[src/rtl/tx_arb_pkg.sv]
// Shared types and defaults for the two-source Ethernet TX frame arbiter.
// Holds the FSM state encoding and the default gap/oversize constants.
package tx_arb_pkg;

  typedef enum logic [1:0] {
    ST_IDLE  = 2'd0,
    ST_PASS0 = 2'd1,
    ST_PASS1 = 2'd2,
    ST_GAP   = 2'd3
  } arb_state_e;

  localparam int IFG_CYCLES_DEF    = 12;
  localparam int MAX_FRAME_LEN_DEF = 1518;

endpackage

[src/rtl/tx_frame_arbiter.sv]
// Frame-level arbiter merging two AXI-Stream byte sources into MAC TX.
// Ports: s0/s1 slave streams, m master stream, cfg_strict_pri_i, grant_o,
// frame_cnt0_o/frame_cnt1_o, oversize_o; gtx_tclk_i, gtx_tresetn_i (act-high).
module tx_frame_arbiter
  import tx_arb_pkg::*;
#(
  parameter int IFG_CYCLES    = IFG_CYCLES_DEF,
  parameter int MAX_FRAME_LEN = MAX_FRAME_LEN_DEF
) (
  input  logic        gtx_tclk_i,
  input  logic        gtx_tresetn_i,
  input  logic [7:0]  s0_axis_tdata,
  input  logic        s0_axis_tvalid,
  input  logic        s0_axis_tlast,
  output logic        s0_axis_tready,
  input  logic [7:0]  s1_axis_tdata,
  input  logic        s1_axis_tvalid,
  input  logic        s1_axis_tlast,
  output logic        s1_axis_tready,
  output logic [7:0]  m_axis_tdata,
  output logic        m_axis_tvalid,
  output logic        m_axis_tlast,
  input  logic        m_axis_tready,
  input  logic        cfg_strict_pri_i,
  output logic [1:0]  grant_o,
  output logic [15:0] frame_cnt0_o,
  output logic [15:0] frame_cnt1_o,
  output logic        oversize_o
);

  localparam logic [15:0] LP_MAX      = 16'(MAX_FRAME_LEN);
  localparam logic [15:0] LP_IFG_LAST = 16'(IFG_CYCLES - 1);
  localparam bit          LP_HAS_GAP  = (IFG_CYCLES > 0);

  arb_state_e  r_state;
  logic        r_last_grant;
  logic [1:0]  r_grant;
  logic [15:0] r_beat_cnt;
  logic [15:0] r_ifg_cnt;
  logic [15:0] r_frame_cnt0;
  logic [15:0] r_frame_cnt1;
  logic        r_oversize;

  logic w_pass0;
  logic w_pass1;
  logic w_sel0;
  logic w_sel1;
  logic w_acc;
  logic w_end;

  assign w_pass0 = (r_state == ST_PASS0);
  assign w_pass1 = (r_state == ST_PASS1);

  // 0 wins when alone, under strict priority, or when 1 was served last.
  assign w_sel0 = s0_axis_tvalid &
                  (~s1_axis_tvalid | cfg_strict_pri_i | r_last_grant);
  assign w_sel1 = s1_axis_tvalid & ~w_sel0;

  always_comb begin
    m_axis_tdata   = 8'h00;
    m_axis_tvalid  = 1'b0;
    m_axis_tlast   = 1'b0;
    s0_axis_tready = 1'b0;
    s1_axis_tready = 1'b0;
    unique case (1'b1)
      w_pass0: begin
        m_axis_tdata   = s0_axis_tdata;
        m_axis_tvalid  = s0_axis_tvalid;
        m_axis_tlast   = s0_axis_tlast;
        s0_axis_tready = m_axis_tready;
      end
      w_pass1: begin
        m_axis_tdata   = s1_axis_tdata;
        m_axis_tvalid  = s1_axis_tvalid;
        m_axis_tlast   = s1_axis_tlast;
        s1_axis_tready = m_axis_tready;
      end
      default: ;
    endcase
  end

  assign w_acc = m_axis_tvalid & m_axis_tready;
  assign w_end = w_acc & m_axis_tlast;

  always_ff @(posedge gtx_tclk_i or posedge gtx_tresetn_i) begin
    if (gtx_tresetn_i) begin
      r_state      <= ST_IDLE;
      r_last_grant <= 1'b1;
      r_grant      <= 2'b00;
      r_beat_cnt   <= '0;
      r_ifg_cnt    <= '0;
      r_frame_cnt0 <= '0;
      r_frame_cnt1 <= '0;
      r_oversize   <= 1'b0;
    end else begin
      r_oversize <= 1'b0;
      unique case (r_state)
        ST_IDLE: begin
          r_beat_cnt <= '0;
          if (w_sel0) begin
            r_state      <= ST_PASS0;
            r_grant      <= 2'b01;
            r_last_grant <= 1'b0;
          end else if (w_sel1) begin
            r_state      <= ST_PASS1;
            r_grant      <= 2'b10;
            r_last_grant <= 1'b1;
          end
        end
        ST_PASS0, ST_PASS1: begin
          if (w_acc) begin
            // Saturate so the oversize pulse fires once per frame.
            if (r_beat_cnt != LP_MAX)
              r_beat_cnt <= r_beat_cnt + 16'd1;
            if (!m_axis_tlast && r_beat_cnt == LP_MAX - 16'd1)
              r_oversize <= 1'b1;
          end
          if (w_end) begin
            if (w_pass0)
              r_frame_cnt0 <= r_frame_cnt0 + 16'd1;
            else
              r_frame_cnt1 <= r_frame_cnt1 + 16'd1;
            r_grant   <= 2'b00;
            r_ifg_cnt <= '0;
            r_state   <= LP_HAS_GAP ? ST_GAP : ST_IDLE;
          end
        end
        ST_GAP: begin
          if (r_ifg_cnt == LP_IFG_LAST)
            r_state <= ST_IDLE;
          else
            r_ifg_cnt <= r_ifg_cnt + 16'd1;
        end
        default: r_state <= ST_IDLE;
      endcase
    end
  end

  assign grant_o      = r_grant;
  assign frame_cnt0_o = r_frame_cnt0;
  assign frame_cnt1_o = r_frame_cnt1;
  assign oversize_o   = r_oversize;

endmodule

[config.mk]
export PLATFORM = asap7
export DESIGN_NAME = tx_frame_arbiter
export DESIGN_NICKNAME = d
export VERILOG_FILES = /design/src/rtl/tx_arb_pkg.sv /design/src/rtl/tx_frame_arbiter.sv
export SDC_FILE = /design/constraint.sdc
export NUM_CORES = 1
export LEC_CHECK = 0
export ABC_AREA = 1
export BUFFER_PORTS_ARGS = -buffer_cell BUFx2_ASAP7_75t_R
export CORE_MARGIN = 1
export CORE_UTILIZATION = 53
export CORNER = BC
export DETAILED_ROUTE_END_ITERATION = 10
export MAX_ROUTING_LAYER = M5
export PLACE_DENSITY = 0.78
export REMOVE_ABC_BUFFERS = 1
export SLEW_MARGIN = 15
export SYNTH_ARGS = -nofsm -noshare
export SYNTH_HDL_FRONTEND = slang
export SYNTH_SLANG_ARGS = --single-unit
[constraint.sdc]
# times in ps, capacitances in fF
create_clock -name gtx_tclk_i -period 222 [get_ports gtx_tclk_i]
set_input_delay 44.4 -clock gtx_tclk_i [delete_from_list [all_inputs] [get_ports gtx_tclk_i]]
set_output_delay 44.4 -clock gtx_tclk_i [all_outputs]
set_load 2 [all_outputs]
==> results of run 1 <==
[layer usage]
metal / vias up / GRT usage (%) / routed length (um) / part of all wire [%]
M1: 1989 / - / - / -
M2: 2797 / 21.60 / 509 / 39
M3: 271 / 17.64 / 631 / 48
M4: 35 / 3.040 / 139 / 11
M5: 0 / 2.948 / 34 / 2.6
M6: 0 / - / 0 / 0
M7: - / - / 0 / 0
[cells in the mapped netlist, drive strengths merged]
master / instances / share of area [%]
AND2: 10 / 1.3
AND3: 14 / 1.7
AND4: 9 / 1.3
AO21: 26 / 3.2
AO22: 9 / 1.6
AOI21: 17 / 2.8
BUF: 17 / 2.2
DFFASRHQN: 70 / 37
INV: 85 / 5.3
NAND2: 69 / 8.6
NAND3: 23 / 5.1
NOR2: 67 / 8.4
NOR3: 8 / 1.8
OA21: 4 / 0.57
OAI21: 46 / 7.5
OAI22: 7 / 1.4
OR2: 1 / 0.12
OR3: 1 / 0.12
OR4: 5 / 0.71
TIEHI: 1 / 0.061
XNOR2: 2 / 0.45
XOR2: 40 / 8.9
[through the flow]
step,TNS (ps),util (%),area [sq um],setup slack (ps),cells
3_3_place_gp,0,63.60,83.73,10.43,768
5_1_grt,-94.14,66.74,87.87,-8.330,803
3_5_place_dp,0,63.60,83.73,6.914,768
2_1_floorplan,-1639,-,73.34,-52.24,583
6_report,-6.199,66.74,87.87,-1.963,803
4_1_cts,-6.604,65.77,86.59,-1.567,793
[path summary, 6_finish.rpt]
check	to	slack, ps
hold / removal	frame_cnt0_o[3]$_DFFE_PP0P_	15
setup reg to reg	frame_cnt1_o[2]$_DFFE_PP0P_	-2
min in group gtx_tclk_i	r_state[0]$_DFFE_PP0P_	36
setup / recovery	frame_cnt1_o[2]$_DFFE_PP0P_	-2
hold reg to reg	r_ifg_cnt[2]$_DFFE_PP0P_	42
max in group asynchronous	r_beat_cnt[9]$_DFFE_PP0P_	142
[layout make-up]
type | instances | share of cell area (%)
Tap cell | 84 | 2.787
Clock inverter | 3 | 0.2489
Tie cell | 70 | 3.484
Sequential cell | 70 | 30.20
Multi-Input combinational cell | 359 | 45.89
Inverter | 85 | 4.347
Timing Repair Buffer | 119 | 11.48
Clock buffer | 13 | 1.560
[logic make-up (layout without fill, tap and decap cells)]
family	after synthesis	count (layout)	share of synthesized area [%]
buf+inv	102	220	7.502
simple gates	207	208	29.10
flops	70	70	36.90
compound gates	109	109	17.07
xor+xnor	42	42	9.367
other cells	1	70	0.06083
[report_power, final]
group          total, uW  internal (uW)  switching, uW
sequential           640            512            127
combinational       1250            572            674
clock                323            151            172
[timing repair]
action                                 in CTS  in global routing
pin swaps                                   4                  5
gates resized for setup                    22                 14
cloned                                      1                  3
setup endpoints to repair                   9                 27
setup buffers                               8                  7
endpoints found under the hold margin       0                  0
[sequential cells by signal (all words and copies together) (netlist names)]
name / flops
r_ifg_cnt: 16
frame_cnt1_o: 16
grant_o: 2
frame_cnt0_o: 16
r_state: 2
r_beat_cnt: 16
r_last_grant: 1
oversize_o: 1
==> run_results.csv, run 1 <==
group,metric,value,unit
pwr,finalPower,2208,uW
critical_path,crit_buf_inv,2,
grt,grt_max_degree,33,
grt,grt.overflow.total,0,
sta,setup_ws,-1.963,ps
detailed_routing,drtIter0Drc,102,
sta,timing.fmax,4.465,GHz
pwr,cellLeakagePower,0.04886,uW
sta,drv_slew,0,
critical_path,crit_start,"r_state[0]$_DFFE_PP0P_",
detailed_routing,num_vias,5092,
run_status,outcome,"finished with violations",
critical_path,crit_slowest_cell,"DFFASRHQNx1",
layout,multiInputGateArea,40.33,sq um
pwr,cellPowerDensity,25130,nW/um^2
layout,fillers,716,
floorplan,chipHeight,13.65,um
critical_path,r2r-start,"r_state[0]$_DFFE_PP0P_",
critical_path,cp.required,256,ps
floorplan,dieArea,186.3,sq um
clocking,root_buffer,"BUFx4",
critical_path,timing.critical_path.to_type,"flop",
sta,min_period,224.0,ps
grt,grt_pass1_vias,4855,
critical_path,worstPathArrival,258,ps
critical_path,critical_path.cell_chain,"BUFx3 -> NOR2x2 -> AO22x2 -> BUFx3 -> NAND2x2 -> NOR2x2 -> AND2x2 -> XOR2x2",
clocking,cts_num_sinks,70,
clocking,cts_inserted_buffers,9,
clocking,cts-htree-levels,3,
layout,diodes,0,
layout,most-common-layout-cells,"INVx1, DFFASRHQNx1, TIEHIx1, NAND2x1, BUFx2",
detailed_routing,firstDrtPassIters,4,
sta,finalClockSkew,3.074,ps
layout,seq_area,26.54,sq um
critical_path,cpPeakStageDelay,50,ps
placement,portBuffers,70,
sta,hold_viol,0,
layout,area_delta_synth_final,22.20,%
critical_path,crit_type,"flop to flop",
synth,syn_area_per_cell,0.1354,sq um
detailed_routing,drc,0,
critical_path,worst_setup_path_start_kind,"flop",
synth,syn_area,71.91,sq um
synth,yosysSeqAreaShare,36.90,%
clocking,cts_tree,"done",
critical_path,crit_path_max_fanout,7,
sta,max_slew_margin,68.66,%
run_status,violations,"negative setup slack",
min_path,holdCritPathClass,"input port to async pin",
placement,routabilityCongestion,0.6596,
sta,setup_viol,9,
synth,netlist_instances,531,
grt,grt_pass1_wl,2196,um
clocking,clkTransAtPathRegs,17,ps
synth,yosysWarnings,1,
critical_path,cp.depth,8,
synth,ys_ff_latch,70,
floorplan,ios,71,
layout,final_nets,738,
clocking,hold_buffers,0,
critical_path,path_delay_family,"simple AND/OR/NAND/NOR gates",
placement,dp_hpwl,991.8,um
clocking,cts.path.max_buffers,2,
sta,rsz0062_at_grt,"yes",
layout,final_common_cell,"INVx1",
detailed_routing,wire_per_inst,1.636,um
detailed_routing,drt-total-wl,1314,um
synth,ys_types,31,
clocking,insertion_delay,47,ps
detailed_routing,viasPerCell,6.341,
detailed_routing,ant_nets,0,
sta,worst_pin_slew,100.3,ps
pwr,peakVddDrop,0.007814,V
floorplan,std_cell_rows,42,
grt,grt.total_usage,12.00,%
sta,finalCritPeriodShare,100.9,%
floorplan,die_w,13.65,um
flow_run,max_cap_viol_count,0,
sta,holdWs,15.42,ps
critical_path,rr_worst_depth,8,
floorplan,start_util,54.62,%
floorplan,core,131.7,sq um
layout,drive_gt1_share,30.18,%
Note: power is estimated with default switching activity, not from simulation.
==> inputs of run 2 (changes only) <==
RECOVER_POWER = 100   (was not set)
==> run 2 against run 1 <==
The run still ends with negative setup slack unresolved. Design area shrank 0.20%. Total power decreased by 0.27%. Largest power group unchanged. Clock-buffer cell count did not move. Highest routed layer unchanged. Critical endpoint unchanged.
==> run_results.csv, run 2 (same netlist as run 1, synthesis figures left out) <==
group,metric,value,unit
run_status,outcome,"finished with violations",
run_status,violations,"negative setup slack",
sta,finalCritPeriodShare,100.7,%
grt,grt_max_degree,33,
layout,drive_gt1_share,30.04,%
floorplan,chipHeight,13.65,um
sta,finalClockSkew,2.717,ps
critical_path,cpPeakStageDelay,50,ps
pwr,netSwitchingPower,972.6,uW
pwr,finalPower,2203,uW
critical_path,critical_path.cell_chain,"BUFx3 -> NOR2x2 -> AO22x2 -> BUFx3 -> NAND2x2 -> NOR2x2 -> AND2x2 -> XOR2x2",
clocking,cts_num_sinks,70,
critical_path,crit_type,"flop to flop",
floorplan,die_w,13.65,um
pwr,pwr-share-clk,14.6,%
layout,diodes,0,
grt,grt_pass1_wl,2196,um
critical_path,path_delay_family,"simple AND/OR/NAND/NOR gates",
critical_path,crit_slowest_cell,"DFFASRHQNx1",
floorplan,std_cell_rows,42,
sta,setup_ws,-1.664,ps
critical_path,worst_setup_path_start_kind,"flop",
pwr,comb_power_share,56.3,%
floorplan,core,131.7,sq um
clocking,cts_inserted_buffers,9,
sta,hold_viol,0,
sta,max_slew_margin,42.67,%
sta,holdWs,35.83,ps
pwr,p_seq_share,29.1,%
grt,grt.total_usage,12.00,%
detailed_routing,wire_per_inst,1.635,um
clocking,root_buffer,"BUFx4",
sta,drv_slew,0,
detailed_routing,drc,0,
sta,worst_pin_slew,183.5,ps
floorplan,dieArea,186.3,sq um
floorplan,start_util,54.62,%
pwr,p_int,1230,uW
placement,placed_area,83.73,sq um
floorplan,ios,71,
placement,routabilityCongestion,0.6596,
detailed_routing,drt-total-wl,1313,um
clocking,cts-htree-levels,3,
pwr,peakVddDrop,0.007786,V
detailed_routing,num_vias,5080,
critical_path,crit_buf_inv,2,
detailed_routing,drtIter0Drc,104,
clocking,insertion_delay,47,ps
layout,final_nets,738,
layout,area_delta_synth_final,21.96,%
clocking,hold_buffers,0,
detailed_routing,ant_nets,0,
critical_path,cp.required,256,ps
grt,grt_pass1_vias,4855,
layout,most-common-layout-cells,"INVx1, DFFASRHQNx1, TIEHIx1, BUFx2, NAND2x1",
sta,timing.fmax,4.471,GHz
pwr,cellLeakagePower,0.04860,uW
sta,setup_viol,9,
critical_path,rr_worst_depth,8,
detailed_routing,firstDrtPassIters,4,
critical_path,cp.depth,8,
clocking,cts.path.max_buffers,2,
critical_path,crit_path_max_fanout,7,
layout,final_util,66.61,%
placement,portBuffers,70,
min_path,min_path_cells,5,
min_path,holdCritPathClass,"input port to flop",
critical_path,timing.critical_path.to_type,"flop",
sta,rsz0062_at_grt,"yes",
clocking,cts_tree,"done",
detailed_routing,viasPerCell,6.326,
grt,grt.overflow.total,0,
flow_run,max_cap_viol_count,0,
layout,final_common_cell,"INVx1",
pwr,netSwitchingFraction,44.16,%
layout,fin_area,87.70,sq um
clocking,clkTransAtPathRegs,16,ps
placement,dp_hpwl,991.8,um
critical_path,worstPathArrival,258,ps
pwr,cellPowerDensity,25110,nW/um^2
sta,min_period,223.7,ps
[run 2: changes by cell type in the layout (fill, tap and decap cells not counted)]
cell    before  now
BUFx2       65   68
AND2x2       9   10
BUFx3       47   45
AND2x4       1    0
BUFx6f      10    9
INVx1       80   81
INVx2        3    2
[run 2: worst register-to-register path, stage delays in order (launching register included)]
cell and delay, ps:
DFFASRHQNx1 50, BUFx3 19, NOR2x2 13, AO22x2 24
BUFx3 15, NAND2x2 17, NOR2x2 24, AND2x2 25
XOR2x2 24
[run 2: cell type report]
cell class | instances | area [sq um]
Sequential cell | 70 | 26.54
Fill cell | 719 | 43.96
Tie cell | 70 | 3.062
Clock inverter | 3 | 0.2187
Inverter | 85 | 3.805
Tap cell | 84 | 2.449
Clock buffer | 13 | 1.371
Multi-Input combinational cell | 359 | 40.27
Timing Repair Buffer | 119 | 9.987
[run 2: power groups by stage]
stage	sequential, uW	combinational, uW	clock (uW)
detailed placement	651	1120	0
CTS	638	1210	327
finish	640	1240	323
global route	648	1290	345
global placement	646	1110	0
floorplan	653	816	0
[run 2: per-layer routing]
layer | wire length, um | up-vias | GRT usage, %
M6 | 0 | 0 | -
M5 | 34 | 0 | 2.948
M1 | - | 1989 | -
M4 | 135 | 35 | 3.040
M7 | 0 | - | -
M3 | 628 | 259 | 17.64
M2 | 514 | 2797 | 21.60
[run 2: path summary, 6_finish.rpt]
path                                           from                     endpoint  slack, ps
max                          r_state[0]$_DFFE_PP0P_  frame_cnt1_o[2]$_DFFE_PP0P_         -2
min                                  s0_axis_tvalid       r_state[0]$_DFFE_PP0P_         36
max reg2reg                  r_state[0]$_DFFE_PP0P_  frame_cnt1_o[2]$_DFFE_PP0P_         -2
min reg2reg                r_ifg_cnt[2]$_DFFE_PP0P_     r_ifg_cnt[2]$_DFFE_PP0P_         42
max in group asynchronous             gtx_tresetn_i    r_beat_cnt[9]$_DFFE_PP0P_         75
min in group asynchronous             gtx_tresetn_i  frame_cnt0_o[3]$_DFFE_PP0P_         42
[run 2: through the flow]
step | worst slack (ps) | instances | TNS, ps
finish | -1.664 | 803 | -6.337
global route | -8.330 | 803 | -101.6
CTS | -1.567 | 793 | -6.604
detailed placement | 6.914 | 768 | 0
global placement | 10.43 | 768 | 0
floorplan | -52.24 | 583 | -1639
[run 2: what timing repair did]
action / 4_1_cts / 5_1_grt
pin swaps: 4 / 5
cloned: 1 / 3
resized for setup: 22 / 14
setup buffers: 8 / 7
endpoints found under the setup margin: 9 / 27
==> inputs of run 3 (changes only) <==
ABC_AREA = 0   (was 1)
CORE_UTILIZATION = 52   (was 53)
HOLD_SLACK_MARGIN = 10.0   (was not set)
==> run 3 against run 2 <==
The run still ends with negative setup slack unresolved. Flip-flop and latch count unchanged. Critical path depth unchanged. Synthesized cell count down 26%. Global-route usage up 0.076 points. Area after synthesis down 20%. Sequential power down 47%. Clock skew up 2.0 ps. Register-to-register slack worse by 6 ps. Largest cell class unchanged. Largest power group is now registers. Highest routed layer unchanged.
==> run_results.csv, run 3 <==
group,metric,value,unit
pwr,cellLeakagePower,0.04477,uW
grt,grt.total_usage,12.07,%
detailed_routing,num_vias,4386,
layout,diodes,0,
critical_path,r2r-start,"r_state[1]$_DFFE_PP0P_",
clocking,cts_tree,"done",
synth,yosysSeqAreaShare,46.10,%
synth,ys_top_cells_by_count,"DFFASRHQNx1, INVx1, OR3x1, OR4x1, AND2x2",
floorplan,std_cell_rows,38,
floorplan,chipHeight,12.52,um
sta,timing.fmax,4.355,GHz
detailed_routing,ant_nets,0,
synth,synth_ff_type,"DFFASRHQNx1",
detailed_routing,wl_m3,588,um
clocking,clkTransAtPathRegs,26,ps
critical_path,rr_worst_depth,8,
pwr,cellPowerDensity,9994,nW/um^2
layout,stdcell_count,664,
synth,ys_top_cells_by_area,"DFFASRHQNx1, OR3x1, INVx1",
floorplan,ios,71,
sta,drv_slew,0,
clocking,cts_inserted_buffers,9,
critical_path,cp.depth,8,
layout,most-common-layout-cells,"BUFx2, DFFASRHQNx1, TIEHIx1, INVx1, BUFx3",
clocking,insertion_delay,49,ps
grt,grt.overflow.total,0,
grt,grt_pass1_wl,1847,um
critical_path,worstPathArrival,265,ps
floorplan,dieArea,156.8,sq um
pwr,finalPower,742.3,uW
placement,routabilityCongestion,0.5864,
detailed_routing,wl_m2,407,um
critical_path,crit_path_max_fanout,6,
grt,grt_max_degree,35,
sta,setup_ws,-7.603,ps
synth,syn_area_per_cell,0.1472,sq um
critical_path,critical_path.cell_chain,"BUFx3 -> BUFx3 -> BUFx3 -> AND2x2 -> OR3x1 -> NAND2x2 -> XOR2x2 -> AND2x2",
critical_path,path_common_cell,"BUFx3",
critical_path,path_delay_family,"simple AND/OR/NAND/NOR gates",
detailed_routing,drc,0,
sta,min_period,229.6,ps
clocking,root_buffer,"BUFx2",
synth,synth_top_area_cell,"DFFASRHQNx1",
sta,fin_setup_tns,-88.05,ps
synth,yosysWarnings,1,
detailed_routing,firstDrtPassIters,3,
detailed_routing,route.m4.wl,123,um
synth,netlist_instances,391,
sta,setup_viol,33,
pwr,peakVddDrop,0.005019,V
min_path,holdCritPathClass,"input port to flop",
synth,async_reset_ff_share,100.0,%
critical_path,crit_buf_inv,3,
layout,drive_gt1_share,36.90,%
floorplan,start_util,53.55,%
sta,rsz0062_at_grt,"yes",
sta,finalClockSkew,4.688,ps
run_status,violations,"negative setup slack",
sta,finalCritPeriodShare,103.4,%
clocking,cts-htree-levels,3,
critical_path,timing.critical_path.to_type,"flop",
layout,final_common_cell,"BUFx2",
flow_run,max_cap_viol_count,0,
sta,holdWs,32.60,ps
floorplan,core,107.5,sq um
synth,ys_types,36,
critical_path,timing.rr.end,"r_beat_cnt[7]$_DFFE_PP0P_",
run_status,outcome,"finished with violations",
placement,dp.cells,621,
detailed_routing,viasPerCell,6.605,
critical_path,crit_slowest_cell,"DFFASRHQNx1",
critical_path,cpPeakStageDelay,48,ps
detailed_routing,wire_per_inst,1.741,um
synth,syn_area,57.56,sq um
sta,worst_pin_slew,168.6,ps
placement,portBuffers,70,
detailed_routing,drtIter0Drc,91,
clocking,cts.path.max_buffers,2,
placement,dp_hpwl,852.5,um
critical_path,endpoint,"r_beat_cnt[7]$_DFFE_PP0P_",
layout,area_delta_synth_final,29.03,%
detailed_routing,drt-total-wl,1156,um
sta,max_slew_margin,47.31,%
sta,hold_viol,0,
floorplan,die_w,12.52,um
critical_path,reg2reg_slack,-8,ps
synth,ys_ff_latch,70,
layout,final_nets,607,
clocking,cts_num_sinks,70,
synth,synth.top_cell.area_share,46.10,%
critical_path,worst_setup_path_start_kind,"flop",
synth,yosysMostFrequentCell,"DFFASRHQNx1",
critical_path,crit_type,"flop to flop",
critical_path,cp.required,258,ps
critical_path,crit_start,"r_state[1]$_DFFE_PP0P_",
grt,grt_pass1_vias,4061,
placement,place_ws,5.568,ps
[run 3: cell count changes after synthesis, moves of 11 or more]
cell | before | now
NAND2x1 | 67 | 8
NOR2x1 | 64 | 10
XOR2x2 | 40 | 4
OAI21x1 | 46 | 11
OR3x1 | 1 | 30
NAND3x1 | 23 | 0
INVx1 | 81 | 59
OR4x1 | 5 | 23
XNOR2x2 | 2 | 16
AND2x2 | 9 | 21
XNOR2x1 | 0 | 11
[run 3: how the worst min path moves through the flow]
stage	from	endpoint	slack, ps	depth (start not counted)
after floorplan	r_last_grant$_DFFE_PP1P_	r_last_grant$_DFFE_PP1P_	38	1
after global placement	r_last_grant$_DFFE_PP1P_	r_last_grant$_DFFE_PP1P_	40	1
after detailed placement	r_last_grant$_DFFE_PP1P_	r_last_grant$_DFFE_PP1P_	40	1
after CTS	gtx_tresetn_i	frame_cnt0_o[7]$_DFFE_PP0P_	22	3
after global routing	cfg_strict_pri_i	r_state[0]$_DFFE_PP0P_	29	4
final	cfg_strict_pri_i	r_state[0]$_DFFE_PP0P_	33	4
[run 3: cells by family after synthesis]
logic type             Yosys count  share of synthesized area, %
AO/OA/AOI/OAI                   78                         15.68
XOR/XNOR                        31                         8.916
buffers and inverters           78                         7.168
other                            1                       0.07599
flip-flops                      70                         46.10
AND/OR/NAND/NOR                133                         22.06
[run 3: tightest hold or removal path, delay by kind of cell]
family | cells | cell delay, ps
AO/OA/AOI/OAI | 2 | 26
buffers and inverters | 1 | 11
AND/OR/NAND/NOR | 1 | 12
[run 3: layout make-up]
type                            count  area [sq um]
Inverter                           63         2.843
Clock buffer                       11         1.064
Tie cell                           70         3.062
Fill cell                         532         33.21
Timing Repair Buffer              126         10.85
Clock inverter                      5        0.4811
Sequential cell                    70         26.54
Multi-Input combinational cell    243         27.22
Tap cell                           76         2.216
[run 3: through the flow]
| stage | utilization (%) | area, sq um |
|---|---|---|
| after detailed placement | 64.53 | 69.36 |
| final | 69.10 | 74.27 |
| after CTS | 68.03 | 73.12 |
| after floorplan | - | 59.28 |
| after global routing | 69.10 | 74.27 |
| after global placement | 64.53 | 69.36 |
[run 3: where the power goes]
part / leakage [uW] / internal, uW / total [uW] / switching [uW]
clock network: 0.00115 / 123 / 313 / 190
registers: 0.00767 / 328 / 338 / 10.1
logic: 0.0360 / 38.4 / 91.1 / 52.6
[run 3: routing by layer]
layer | vias to the layer above | part of all wire (%) | GRT usage, %
M1 | 1649 | - | -
M5 | 0 | 3.2 | 3.204
M4 | 39 | 11 | 3.490
M2 | 2406 | 35 | 19.93
M6 | 0 | 0 | -
M7 | - | 0 | -
M3 | 292 | 51 | 18.87
[run 3: repair_timing]
item | CTS | global route
pin swaps | 12 | 17
hold buffers | 1 | 0
endpoints found under the hold margin | 2 | 0
setup endpoints to repair | 10 | 42
setup buffers | 16 | 8
resized for setup | 24 | 10
cloned | 1 | 1
